===== config.mk =====
export PLATFORM = asap7
export DESIGN_NAME = alu_issue_queue
export DESIGN_NICKNAME = d
export VERILOG_FILES = /design/src/rtl/alu_pkg.sv /design/src/rtl/alu_cmd_fifo.sv /design/src/rtl/alu_issue_queue.sv
export SDC_FILE = /design/constraint.sdc
export NUM_CORES = 1
export LEC_CHECK = 0
export ABC_AREA = 1
export CAP_MARGIN = 25
export CORE_MARGIN = 1.5
export CORE_UTILIZATION = 25
export CORNER = TC
export DETAILED_ROUTE_END_ITERATION = 16
export DONT_BUFFER_PORTS = 1
export PLACE_DENSITY = 0.48
export SYNTH_ARGS = -nofsm -noshare
export SYNTH_HDL_FRONTEND = slang
export SYNTH_SLANG_ARGS = --single-unit

===== constraint.sdc =====
# times in ps, capacitances in fF
create_clock -name clk -period 420 [get_ports clk]
set_clock_uncertainty 5 [all_clocks]
set_input_delay 21 -clock clk [delete_from_list [all_inputs] [get_ports clk]]
set_output_delay 21 -clock clk [all_outputs]
set_load 1 [all_outputs]

===== src/rtl/alu_pkg.sv =====
// Shared ALU command types: opcode enum and the packed {op, a, b} command word.
// Used by the issue queue and by the combinational ALU stage.
package alu_pkg;

  localparam int ALU_WIDTH = 8;

  typedef enum logic [1:0] {
    ALU_ADD = 2'd0,
    ALU_SUB = 2'd1,
    ALU_AND = 2'd2,
    ALU_OR  = 2'd3
  } alu_op_e;

  typedef struct packed {
    alu_op_e                op;
    logic [ALU_WIDTH-1:0]   a;
    logic [ALU_WIDTH-1:0]   b;
  } alu_cmd_t;

endpackage


===== src/rtl/alu_cmd_fifo.sv =====
// DEPTH-entry FIFO of ALU commands with occupancy count and a combinational
// head output that reads as all zeros while empty.
module alu_cmd_fifo
  import alu_pkg::*;
#(
  parameter int DEPTH = 4
) (
  input  logic                       clk,
  input  logic                       nreset,
  input  logic                       push,
  input  logic                       pop,
  input  alu_cmd_t                   wr_cmd,
  output alu_cmd_t                   head,
  output logic [$clog2(DEPTH+1)-1:0] count,
  output logic                       full,
  output logic                       empty
);

  localparam int PW = $clog2(DEPTH);
  localparam int CW = $clog2(DEPTH + 1);

  alu_cmd_t        mem [DEPTH];
  logic [PW-1:0]   wr_ptr;
  logic [PW-1:0]   rd_ptr;

  assign full  = (count == CW'(DEPTH));
  assign empty = (count == '0);

  // NOTE: sequential state uses non-blocking assignments so every register
  // samples pre-edge values, independent of statement order.
  always_ff @(posedge clk) begin
    if (!nreset) begin
      wr_ptr <= '0;
      rd_ptr <= '0;
      count  <= '0;
    end else begin
      if (push) wr_ptr <= wr_ptr + 1'b1;
      if (pop)  rd_ptr <= rd_ptr + 1'b1;
      case ({push, pop})
        2'b10:   count <= count + 1'b1;
        2'b01:   count <= count - 1'b1;
        default: count <= count;
      endcase
    end
  end

  // NOTE: the storage array is deliberately not reset; count alone says which
  // entries are live, so the array needs no reset muxes.
  always_ff @(posedge clk) begin
    if (push) mem[wr_ptr] <= wr_cmd;
  end

  // NOTE: default assignment first, so no path leaves head unassigned (no latch).
  always_comb begin
    head = '0;
    if (!empty) head = mem[rd_ptr];
  end

endmodule


===== src/rtl/alu_issue_queue.sv =====
// Command FIFO in front of an external combinational ALU stage, plus a result
// register with valid/ready handshake so the ALU path can be back-pressured.
module alu_issue_queue
  import alu_pkg::*;
#(
  parameter int DEPTH = 4,
  parameter int WIDTH = 8
) (
  input  logic                       clk,
  input  logic                       nreset,
  input  logic                       in_valid,
  output logic                       in_ready,
  input  logic [1:0]                 in_op,
  input  logic [WIDTH-1:0]           in_a,
  input  logic [WIDTH-1:0]           in_b,
  output logic [1:0]                 alu_op,
  output logic [WIDTH-1:0]           alu_a,
  output logic [WIDTH-1:0]           alu_b,
  input  logic [WIDTH-1:0]           alu_out,
  output logic                       res_valid,
  input  logic                       res_ready,
  output logic [WIDTH-1:0]           res_data,
  output logic [1:0]                 res_op,
  output logic [$clog2(DEPTH+1)-1:0] count
);

  alu_cmd_t in_cmd;
  alu_cmd_t head;
  logic     full;
  logic     empty;
  logic     push;
  logic     pop;
  logic     slot_free;

  assign in_cmd = '{op: alu_op_e'(in_op), a: in_a, b: in_b};

  // Full blocks input even when a pop happens this cycle: no bypass path.
  assign in_ready  = !full;
  assign push      = in_valid && in_ready;
  assign slot_free = !res_valid || res_ready;
  assign pop       = !empty && slot_free;

  alu_cmd_fifo #(.DEPTH(DEPTH)) u_fifo (
    .clk    (clk),
    .nreset (nreset),
    .push   (push),
    .pop    (pop),
    .wr_cmd (in_cmd),
    .head   (head),
    .count  (count),
    .full   (full),
    .empty  (empty)
  );

  assign alu_op = head.op;
  assign alu_a  = head.a;
  assign alu_b  = head.b;

  always_ff @(posedge clk) begin
    if (!nreset) begin
      res_valid <= 1'b0;
      res_data  <= '0;
      res_op    <= '0;
    end else if (pop) begin
      res_valid <= 1'b1;
      res_data  <= alu_out;
      res_op    <= alu_op;
    end else if (res_ready) begin
      // Consumed with nothing to refill the slot.
      res_valid <= 1'b0;
    end
  end

endmodule


### After elaboration in Yosys (flattened, before gate mapping)

Memories as Yosys holds them, arrays and structs flattened. A register that Yosys moved wholly into a read port is not among the register bits.
Index checks and enable logic that the tools add are counted.

* add/subtract/negate cells: 4
* eq/ne operators: 3
* multiplexer cells: 8
* reductions and logical operators: 9

Operator list (count)
* 18-bit 2-to-1 mux: 1
* 3-bit one-hot mux with 2 select lines: 1
* 2-bit by 1-bit adder with 2-bit output, second input constant: 2
* 1-bit 2-to-1 mux: 4
* 2-bit 2-to-1 mux: 2
* 2-bit nonzero test: 2
* 3-bit by 1-bit adder with 3-bit output, second input constant: 1
* 3-bit == test, second input constant: 1
* 1-bit zero test: 3
* 3-bit zero test: 1
* 3-bit by 1-bit subtractor with 3-bit output, second input constant: 1
* 2-bit by 1-bit == test with 1-bit output, second input constant: 1
* 2-bit == test, second input constant: 1
* 1-bit logical AND: 2
* 1-bit logical OR: 1

* bits in registers: 18
* bits in writable memories: 72
* input bits: 30
* output and inout port bits: 33
* logic and storage cells: 31
* memories kept: 1

Memory list
* u_fifo.mem: words 4, bits a word 18, rd ports 1, clocked after memory_dff 1, write ports 1, RTL line alu_cmd_fifo.sv:22 `alu_cmd_t mem [DEPTH];`

### Longest topological paths before layout

Gate-level depths: netlist of the first run.

* depth after elaboration: 5
* depth in mapped cells: 7
* gate-level depth less buffers: 7

### Cells and area by module

From an unflattened synthesis of the first run, not the netlist that was laid out.

* cells, all modules: 451
* area total of the unflattened synthesis: 59.982 sq um

By module, submodules not included
* alu_cmd_fifo: times used 1, cells each 389, area each 51.934 sq um, seq. area each 23.620 sq um
* alu_issue_queue: times used 1, cells each 62, area each 8.048 sq um, seq. area each 3.208 sq um

### Least setup slack after synthesis of the first run

OpenSTA, ideal clock, no wires.

* kind: register to register
* from: register u_fifo.count[0]
* to: memory u_fifo.mem[0][10] in the netlist's numbering
* library setup time: 21.1 ps
* arrival time: 223.0 ps
* required time: 393.9 ps
* setup slack: 170.9 ps
* stages on the path, launching flop included: 7
* buffers on the path: 2
* clock period less this slack: 249.1 ps
* cells stage by stage: DFFHQNx1 > NAND2x2 > OAI21x1 > OR3x1 > BUFx6f > BUFx4f > OAI21x1

* word-level cells in the longest chain between the ends: 5

RTL lines
* start, declared: RTL line alu_cmd_fifo.sv:14 `output logic [$clog2(DEPTH+1)-1:0] count,`
* start signal, assigned: RTL line alu_cmd_fifo.sv:40 `2'b10: count <= count + 1'b1;`
* start signal, assigned: RTL line alu_cmd_fifo.sv:41 `2'b01: count <= count - 1'b1;`
* start signal, assigned: RTL line alu_cmd_fifo.sv:42 `default: count <= count;`
* 3-bit == test: RTL line alu_cmd_fifo.sv:26 `assign full = (count == CW'(DEPTH));`
* 1-bit zero test: RTL line alu_issue_queue.sv:38 `assign in_ready = !full;`
* 1-bit logical AND: RTL line alu_issue_queue.sv:39 `assign push = in_valid && in_ready;`
* 1-bit 2-to-1 mux: RTL line alu_cmd_fifo.sv:50 `if (push) mem[wr_ptr] <= wr_cmd;`
* 1-bit 2-to-1 mux (not written as such): RTL line alu_cmd_fifo.sv:50
* end, declared: RTL line alu_cmd_fifo.sv:22

Every way passes these cells.

==> results.md, run 1 <==
* CTS tree: done
* Post-route minimum period at 354 ps
* Total wire length at 1340 um
* Via density at 5.91
* Die ar. at 366 um2
* Primary FF master, synth: DFFHQNx1
* Final core occ at 30.1%
* Maximum VDD drop at 0.00363 V
* Compound-Gate Fraction of Synth Area at 31.7%
* #FFs+latches synth at 92
* Synth top area share at 41.2%
* R2r endpoint: u_fifo.mem[3][10]
* Mapped Nets at 551
* Clock Sinks at 92
* Power density cells at 15,200 nW/um2
* # port buffers at 0
* Final setup fails at 0
* CTS Buf Count at 9
* Total number of H-tree levels at 3
* Uppermost layer routed: M5
* Netlist cell types at 20
* Adder-cell share of the synthesized area at 0%
* RSZ-0062 raised after global routing: false
* Mapped Cells at 521
* Post-cts repair resize count at 0
* Hold Crit Endpoint: u_fifo.rd_ptr[1]
* Share of layout cells above drive strength 1 at 28.6%
* Largest family of logic cells by synthesized area: compound AO/OA/AOI/OAI gates
* Die Ht at 19.1 um
* WP data required at 394 ps
* Setup TNS at 0 ps
* Post-synthesis sequential area ratio at 41.2%
* Worst hold stages at 5
* Average wire per cell in the routed design at 1.78 um
* Placement Rows at 59
* Fin area at 77.1 um2
* Fin. max-slew vios at 0
* Root buffer cell: BUFx4
* Cell area after synthesis at 65.1 um2
* DRT Pass-1 Iters at 4
* Dpl cells at 616
* Overall power at 1.17 mW
* Post-synthesis xor/xnor area fraction at 0%
* Status: completed
* CP max FO at 19
* Crit path kind: register to output port
* Non-filler cells in the finished layout at 755
* Avg Synthesized Cell Area at 0.125 um2
* Max-Cap Viols at 0
* Overflow after GRT at 0
* Vias in the first global route at 4,519
* CP Capture Type: output port
* Final Hold Viols at 0
* Initial Util at 25.4%
* Area leader, netlist: DFFHQNx1
* WL M2 at 530 um
* GP Congestion at 0.516
* Detailed-route DRC error count at 0
* CTS Buffer Depth at 2
* Slew headroom at 29.6%
* Synth area leaders: DFFHQNx1, OAI21x1, NAND2x1
* Clock Latency Late Sink at 68 ps
* Leak at 62.9 nW
* Simple-Gate Fraction of Synth Area at 14.7%
* Placed cell areas at 65.3 um2
* Via count at 4,460
* Hold/Removal Path Class: input port to register
* Core area at 256 um2
* Num ports at 63
* WL M4 at 130 um
* Worst setup SP type: register
* Diode count at 0
* Cts hold-fix bufs at 123
* Dpl hpwl at 884 um
* Chip width at 19.1 um
* Worst Hold Launch: res_ready
* WP data arrival at 328 ps
* FILL cells at 1,174
* Worst r2r src: u_fifo.count[2]
* Final Cycle Share at 84.4%
* Reg2Reg Setup Slack at 71 ps
* Largest net degree at the start of global routing at 39
* Iter 0 DRT Violations at 81
* Max frequency at 2820 MHz
* FF-to-FF path depth at 8
* M3 WL at 649 um
* Antenna viol nets, final at 0
* YS warnings at 1
* Post-synthesis async set-or-reset flop share at 0%
* Worst Max-Slew Pin Slew at 225 ps
* Fin nets at 662
* Most numerous cell in the Yosys netlist: INVx1
* Global-route wire length before repair at 2150 um
* All-Layer GR Usage at 4.60%
* Area Overhead vs Synth at 18.5%
* Synth top cells by count: INVx1, DFFHQNx1, NAND2x1
* Postcts setup bufs at 0
* Clock transition at path regs at 31 ps
critical path: stages, from the launching register on:
cell	delay [ps]
DFFHQNx1	54
BUFx3	37
INVx1	76
AO21x1	42
OAI22x1	20
OA21x2	29
flip-flops by register name (all words and copies together), names as in the netlist, named ones only:
name	flops
u_fifo.count	3
res_op	2
u_fifo.wr_ptr	2
u_fifo.rd_ptr	2
res_data	8
u_fifo.mem	72
res_valid	1
report_power, final:
| part | internal, mW | switching, mW |
|---|---|---|
| Combinational | 0.215 | 0.275 |
| Clock | 0.133 | 0.0929 |
| Sequential | 0.406 | 0.0481 |
per-stage QoR:
stage	hold WS [ps]	setup slack, ps
after floorplan	23.1	171
after global routing	3.36	47.5
after detailed placement	21.6	117
after CTS	0.567	61.3
final	2.86	65.5
after global placement	20.5	121
worst max path at each step:
| stage | end | cells after the start | slack (ps) | startpoint |
|---|---|---|---|---|
| floorplan | u_fifo.mem[0][10] | 6 | 171 | u_fifo.count[0] |
| global placement | u_fifo.mem[3][6] | 6 | 121 | u_fifo.count[2] |
| detailed placement | u_fifo.mem[3][6] | 6 | 117 | u_fifo.count[2] |
| CTS | alu_op[0] | 5 | 61 | register |
| global route | alu_op[0] | 5 | 47 | register |
| finish | alu_op[0] | 5 | 66 | register |
kinds of logic (layout without fill, tap and decap cells):
group / Yosys count / count (layout)
AO/OA/AOI/OAI: 197 / 197
buffers and inverters: 125 / 241
flip-flops: 92 / 92
AND/OR/NAND/NOR: 107 / 107
per-layer routing:
metal | up-vias | GRT usage [%]
M1 | 1868 | -
M2 | 2381 | 9.61
M3 | 178 | 9.32
M4 | 33 | 2.46
M5 | 0 | 1.05
M6 | 0 | 0
M7 | - | 0
cell usage in the layout, fill, tap and decap left out, types with 3 or more instances in the layout:
cell type / n
NAND2x1: 81
BUFx4: 9
BUFx24: 3
OR3x1: 4
OA21x2: 26
INVx1: 93
AO21x1: 69
NOR2x1: 12
AOI21x1: 20
DFFHQNx1: 92
AND2x2: 5
BUFx2: 124
OAI21x1: 80
BUFx3: 8
area by class of cell:
class | count | area [um2] | share of cell area, %
clock buffer | 15 | 2.71 | 3.52
clock inverter | 1 | 0.102 | 0.132
inverter | 94 | 4.16 | 5.39
multi-input combinational | 304 | 30.2 | 39.2
sequential | 92 | 26.8 | 34.8
tap | 118 | 3.44 | 4.46
timing repair buffer | 131 | 9.67 | 12.5
Power figures use the tool's default switching activity.
==> run 2: changes to the inputs <==
--- a/config.mk
+++ b/config.mk
@@ -12,7 +12,7 @@
 export CORNER = TC
 export DETAILED_ROUTE_END_ITERATION = 16
 export DONT_BUFFER_PORTS = 1
-export PLACE_DENSITY = 0.48
+export PLACE_DENSITY = 0.49
 export SYNTH_ARGS = -nofsm -noshare
 export SYNTH_HDL_FRONTEND = slang
 export SYNTH_SLANG_ARGS = --single-unit
==> constraint.sdc (replaced) <==
# times in ps, capacitances in fF
create_clock -name clk -period 310 [get_ports clk]
set_clock_uncertainty 5 [all_clocks]
set_input_delay 15.5 -clock clk [delete_from_list [all_inputs] [get_ports clk]]
set_output_delay 15.5 -clock clk [all_outputs]
set_load 1 [all_outputs]
==> run 2 against run 1 <==
Against the previous run: sequential share of layout area is 0.24 points lower; global-route usage decreased by 0.083 points; largest cell class unchanged; critical path type is now register to register; clock-buffer cell count decreased by 3; cell area grew 0.74%; highest routed layer unchanged.
==> results.md, run 2 (synthesis gave the netlist of run 1 again) <==
* Worst hold stages at 4 (-1)
* Crit path largest cell delay at 69 ps (-8 ps)
* Final setup fails at 0 (unchanged)
* Worst Max-Slew Pin Slew at 92.8 ps (-133 ps)
* FF-to-FF path depth at 9 (+1)
* Non-filler cells in the finished layout at 762 (+0.93%)
* # port buffers at 0 (unchanged)
* RSZ-0062 raised after global routing: false
* Worst r2r src: u_fifo.count[1]
* WP data arrival at 349 ps (+21 ps)
* Maximum VDD drop at 0.00695 V (+91%)
* Buf+Inv Stages, Crit Path at 3 (+1)
* Via count at 4,487 (+0.61%)
* Most common cell after layout, fill and taps aside: BUFx2
* Largest registers: u_fifo.mem: 72 flops, res_data: 8 flops, u_fifo.count: 3 flops
* Status: completed
* Total wire length at 1330 um (-1.0%)
* Dpl cells at 620 (+0.65%)
* Max reg flops at 72 (unchanged)
* Num ports at 63 (unchanged)
* Crit path kind: register to register
* Root buffer cell: BUFx4
* FILL cells at 1,174 (unchanged)
* Antenna viol nets, final at 0 (unchanged)
* Average wire per cell in the routed design at 1.74 um (-2.0%)
* Clock transition at path regs at 29 ps (about the same)
* Placement Rows at 59 (unchanged)
* CP Capture Type: register
* CTS Buf Count at 9 (unchanged)
* CTS Buffer Depth at 2 (unchanged)
* Vias in the first global route at 4,470 (-1.1%)
* Reg with most FFs: u_fifo.mem
* Core area at 256 um2 (unchanged)
* Final Cycle Share at 96.8%
* Overflow after GRT at 0 (unchanged)
* Clock power share at 16.5% (-2.8 points)
* Most frequent cells in the layout: BUFx2, INVx1, DFFHQNx1
* Most numerous cell on the critical path: BUFx2
* Comb pwr share at 43.6% (+1.7 points)
* Power density cells at 19,900 nW/um2 (+31%)
* Global-route wire length before repair at 2110 um (-1.9%)
* Hold/Removal Path Class: input port to register
* Dpl hpwl at 867 um (-2.0%)
* Chip width at 19.1 um (unchanged)
* Fin. max-slew vios at 0 (unchanged)
* R2r endpoint: u_fifo.mem[3][9]
* Switching pwr at 0.568 mW (+37%)
* Die ar. at 366 um2 (unchanged)
* All-Layer GR Usage at 4.52% (-0.083 points)
* Max frequency at 3330 MHz
* WP data required at 359 ps (-35 ps)
* Largest net degree at the start of global routing at 39 (unchanged)
* Final Hold Viols at 0 (unchanged)
* Reg2Reg Setup Slack at 10 ps (-61 ps)
* CTS tree: done
* Die Ht at 19.1 um (unchanged)
* Hold Crit Endpoint: u_fifo.count[1]
* Total number of H-tree levels at 3 (unchanged)
* Diode count at 0 (unchanged)
* DRT Pass-1 Iters at 3 (-1)
* Switching Fraction at 36.8% (+1.2 points)
* Worst Hold Launch: nreset
* Slew headroom at 71.0% (+41 points)
* Clock Sinks at 92 (unchanged)
* Area Overhead vs Synth at 19.3%
* Clock Latency Late Sink at 66 ps (about the same)
* GP Congestion at 0.515 (-0.19%)
* Register share of total power at 39.9% (+1.1 points)
* Setup TNS at 0 ps (unchanged)
* Final core occ at 30.3% (+0.22 points)
* Detailed-route DRC error count at 0 (unchanged)
* Iter 0 DRT Violations at 60 (-26%)
* Share of layout cells above drive strength 1 at 29.7% (+1.1 points)
* Max-Cap Viols at 0 (unchanged)
* Slowest-stage cell, CP: DFFHQNx1
* CP max FO at 36 (+17)
* Post-route minimum period at 300 ps
* Worst-path cell chain: AND2x2 -> AOI21x1 -> NAND2x2 -> NOR2x2 -> BUFx10 -> NAND2x1 -> BUFx2 -> OAI21x1 -> BUFx2
* Worst setup SP type: register
* P_int at 0.977 mW (+30%)
* Fin nets at 669 (+1.1%)
* Initial Util at 25.4% (unchanged)
* Leak at 63.7 nW (+1.2%)
* Delay-heaviest family, CP: simple AND/OR/NAND/NOR gates
* Via density at 5.89 (-0.32%)
[run 2: changes by cell type in the layout (fill, tap and decap cells not counted), sizes merged]
cell	change
BUF	+3
CKINVDC	+1
INV	+3
[run 2: cell type report]
class	instances	area, um2	area share, %
Clock buffer	12	1.87	2.40
Tap cell	118	3.44	4.43
Inverter	94	4.17	5.37
Clock inverter	4	0.612	0.789
Multi-Input combinational cell	304	30.2	38.9
Sequential cell	92	26.8	34.6
Timing Repair inverter	1	0.0583	0.0751
Timing Repair Buffer	137	10.5	13.5
[run 2: metrics by stage]
step	setup WS [ps]	instance area (um2)	power [mW]	hold WS, ps
3_5_place_dp	37.5	65.9	1.24	14.9
5_1_grt	1.13	77.7	1.62	1.25
3_3_place_gp	39.7	65.9	1.23	14.8
2_1_floorplan	60.9	65.1	1.17	17.6
4_1_cts	4.49	77.4	1.56	0.920
6_report	10.0	77.7	1.55	3.89
[run 2: routing by layer]
metal  vias up  wire [um]  track usage (%)  part of all wire (%)
M5           0         25            0.786                   1.9
M1        1882          -                -                     -
M4          25        140             2.61                    11
M7           -          0                0                     0
M3         189        644             9.12                    49
M6           0          0                0                     0
M2        2391        515             9.51                    39
[run 2: power by group through the flow]
stage	combinational (mW)	sequential, mW	clock (mW)
floorplan	0.547	0.625	0
global placement	0.604	0.631	0
detailed placement	0.608	0.633	0
CTS	0.684	0.616	0.263
global route	0.720	0.624	0.271
finish	0.673	0.617	0.256
[run 2: worst min-delay path, stage by stage]
cell	delay [ps]
BUFx2	15
BUFx2	37
OAI21x1	14
NOR2x1	10
[run 2: what timing repair did]
item / CTS / global route
endpoints found under the hold margin: 92 / 0
endpoints found under the setup margin: 0 / 16
resized for setup: 0 / 5
setup buffers: 0 / 1
hold buffers: 124 / 0
[run 2: worst max path at each step]
stage,from,to,slack (ps),cells past startpoint
final,u_fifo.count[1],u_fifo.mem[3][9],10,9
after global routing,register,alu_op[1],1,5
after CTS,register,alu_op[1],4,4
after global placement,u_fifo.count[0],u_fifo.mem[0][11],40,6
after floorplan,u_fifo.count[0],u_fifo.mem[0][10],61,6
after detailed placement,u_fifo.count[0],u_fifo.mem[0][11],38,6
==> run 3: changes to the inputs <==
--- a/config.mk
+++ b/config.mk
@@ -12,7 +12,7 @@
 export CORNER = TC
 export DETAILED_ROUTE_END_ITERATION = 16
 export DONT_BUFFER_PORTS = 1
-export PLACE_DENSITY = 0.49
+export PLACE_DENSITY = 0.48
 export SYNTH_ARGS = -nofsm -noshare
 export SYNTH_HDL_FRONTEND = slang
 export SYNTH_SLANG_ARGS = --single-unit
==> constraint.sdc (replaced) <==
# times in ps, capacitances in fF
create_clock -name clk -period 390 [get_ports clk]
set_clock_uncertainty 5 [all_clocks]
set_input_delay 19.5 -clock clk [delete_from_list [all_inputs] [get_ports clk]]
set_output_delay 19.5 -clock clk [all_outputs]
set_load 1 [all_outputs]
==> run 3 against run 2 <==
Against the previous run: cell count fell by 0.79%; power down 21%; sequential cell count unchanged; routed wire length grew 0.90%; sequential power decreased by 21%; global-route usage increased by 0.058 points.
==> results.md, run 3 (synthesis gave the netlist of run 1 again) <==
* Global-route wire length before repair at 2160 um (+2.5%)
* Clock Sinks at 92 (unchanged)
* Busiest grt layer: M2
* M3 WL at 646 um (+0.31%)
* M3 usage at 9.28% (+0.15 points)
* Die Ht at 19.1 um (unchanged)
* Share of layout cells above drive strength 1 at 28.7% (-0.97 points)
* Power density cells at 15,900 nW/um2 (-20%)
* Placed cell areas at 65.4 um2 (-0.80%)
* Most common cell after layout, fill and taps aside: BUFx2
* Total wire length at 1340 um (+0.90%)
* Max frequency at 2810 MHz
* WL M4 at 111 um (-21%)
* WL M2 at 553 um (+7.4%)
* Crit path kind: register to output port
* Max-Cap Viols at 0 (unchanged)
* Worst-path cell chain: BUFx3 -> INVx1 -> AO21x1 -> OAI22x1 -> OA21x2
* M4 Track Usage GR at 2.09% (-0.52 points)
* All-Layer GR Usage at 4.58% (+0.058 points)
* Worst setup SP type: register
* Setup TNS at 0 ps (unchanged)
* Max reg flops at 72 (unchanged)
* CP Capture Type: output port
* Via count at 4,512 (+0.56%)
* Final setup fails at 0 (unchanged)
* Buf+Inv Stages, Crit Path at 2 (-1)
* Fin area at 76.8 um2 (-1.1%)
* Hold/Removal Path Class: input port to register
* Fin. max-slew vios at 0 (unchanged)
* Clock Latency Late Sink at 69 ps (+2 ps)
* Iter 0 DRT Violations at 57 (-5.0%)
* # port buffers at 0 (unchanged)
* Crit path largest cell delay at 74 ps (+5 ps)
* Clock transition at path regs at 33 ps (+4 ps)
* Delay-heaviest family, CP: buffers and inverters
* DRT Pass-1 Iters at 4 (+1)
* Via density at 5.97 (+1.4%)
* Total number of H-tree levels at 3 (unchanged)
* Slew headroom at 28.7% (-42 points)
* Most frequent cells in the layout: BUFx2, INVx1, DFFHQNx1
* CTS Buffer Depth at 2 (unchanged)
* Largest net degree at the start of global routing at 39 (unchanged)
* Grt M2 use at 9.84% (+0.33 points)
* Die ar. at 366 um2 (unchanged)
* Antenna viol nets, final at 0 (unchanged)
* Final WS setup at 34.7 ps (+24.6 ps)
* WP data arrival at 331 ps (-19 ps)
* Pre-CTS setup slack at 95.0 ps (+57.5 ps)
* Area Overhead vs Synth at 18.0%
* Average wire per cell in the routed design at 1.77 um (+1.7%)
* CTS Buf Count at 9 (unchanged)
* CP max FO at 19 (-47%)
* Status: completed
* CTS tree: done
* Worst Max-Slew Pin Slew at 228 ps (+135 ps)
* RSZ-0062 raised after global routing: false
* Final Hold Viols at 0 (unchanged)
* Postcts setup bufs at 0 (unchanged)
* Detailed-route DRC error count at 0 (unchanged)
* Maximum VDD drop at 0.00412 V (-41%)
* Overflow after GRT at 0 (unchanged)
* Diode count at 0 (unchanged)
* Reg with most FFs: u_fifo.mem
* Hold_ws at 4.14 ps (+0.251 ps)
* Placement Rows at 59 (unchanged)
* Fin nets at 663 (-0.90%)
* Post-cts repair resize count at 0 (unchanged)
* Leak at 62.1 nW (-2.6%)
* Final Cycle Share at 91.1%
* Largest registers: u_fifo.mem: 72 flops, res_data: 8 flops, u_fifo.count: 3 flops
* Cts hold-fix bufs at 124 (unchanged)
* GP Congestion at 0.520 (+1.1%)
* Dpl hpwl at 869 um (+0.28%)
* Initial Util at 25.4% (unchanged)
* WP data required at 366 ps (+6 ps)
* Core area at 256 um2 (unchanged)
* Num ports at 63 (unchanged)
* Root buffer cell: BUFx4
* Slowest-stage cell, CP: INVx1
* Post-route minimum period at 355 ps
* Vias in the first global route at 4,486 (+0.36%)
* Chip width at 19.1 um (unchanged)
==> run 3: final timing paths <==
kind | from | endpoint | slack, ps | cells after the start
hold / removal | in_valid | u_fifo.wr_ptr[0] | 4 | 5
setup reg to reg | u_fifo.count[2] | u_fifo.mem[3][10] | 77 | 9
hold reg to reg | u_fifo.mem[3][8] | u_fifo.mem[3][8] | 61 | 2
setup / recovery | register | alu_op[0] | 35 | 5
==> run 3: report_power, final <==
group	internal [mW]	leakage, nW	switching [mW]
combinational	0.236	38.2	0.296
sequential	0.437	21.0	0.0530
clock	0.0876	2.86	0.111
==> run 3: stage by stage <==
step                      power (mW)  instances  util, %
after CTS                       1.23        756     29.9
after global routing            1.27        756     29.9
final                           1.22        756     29.9
after global placement         0.975        616     25.5
after floorplan                0.932        521        -
after detailed placement       0.981        616     25.5
==> run 3: worst register-to-register path, stage by stage (launching register included) <==
cell and delay (ps):
DFFHQNx1 75, INVx4 28, AOI21x1 28, NAND2x2 27
NOR2x2 15, BUFx3 42, NAND2x1 33, BUFx2 23
OAI21x1 10, BUFx2 23
==> run 3: metal layers <==
layer,share of wire (%),vias to the layer above
M6,0,0
M4,8.3,33
M1,-,1870
M7,0,-
M2,41,2455
M3,48,154
M5,2.1,0
==> run 3: area by class of cell <==
class / instances / area (um2)
fill: 1229 / 180
multi-input combinational: 304 / 30.2
clock buffer: 11 / 1.56
clock inverter: 5 / 0.802
sequential: 92 / 26.8
tap: 118 / 3.44
timing repair buffer: 132 / 9.80
inverter: 94 / 4.16
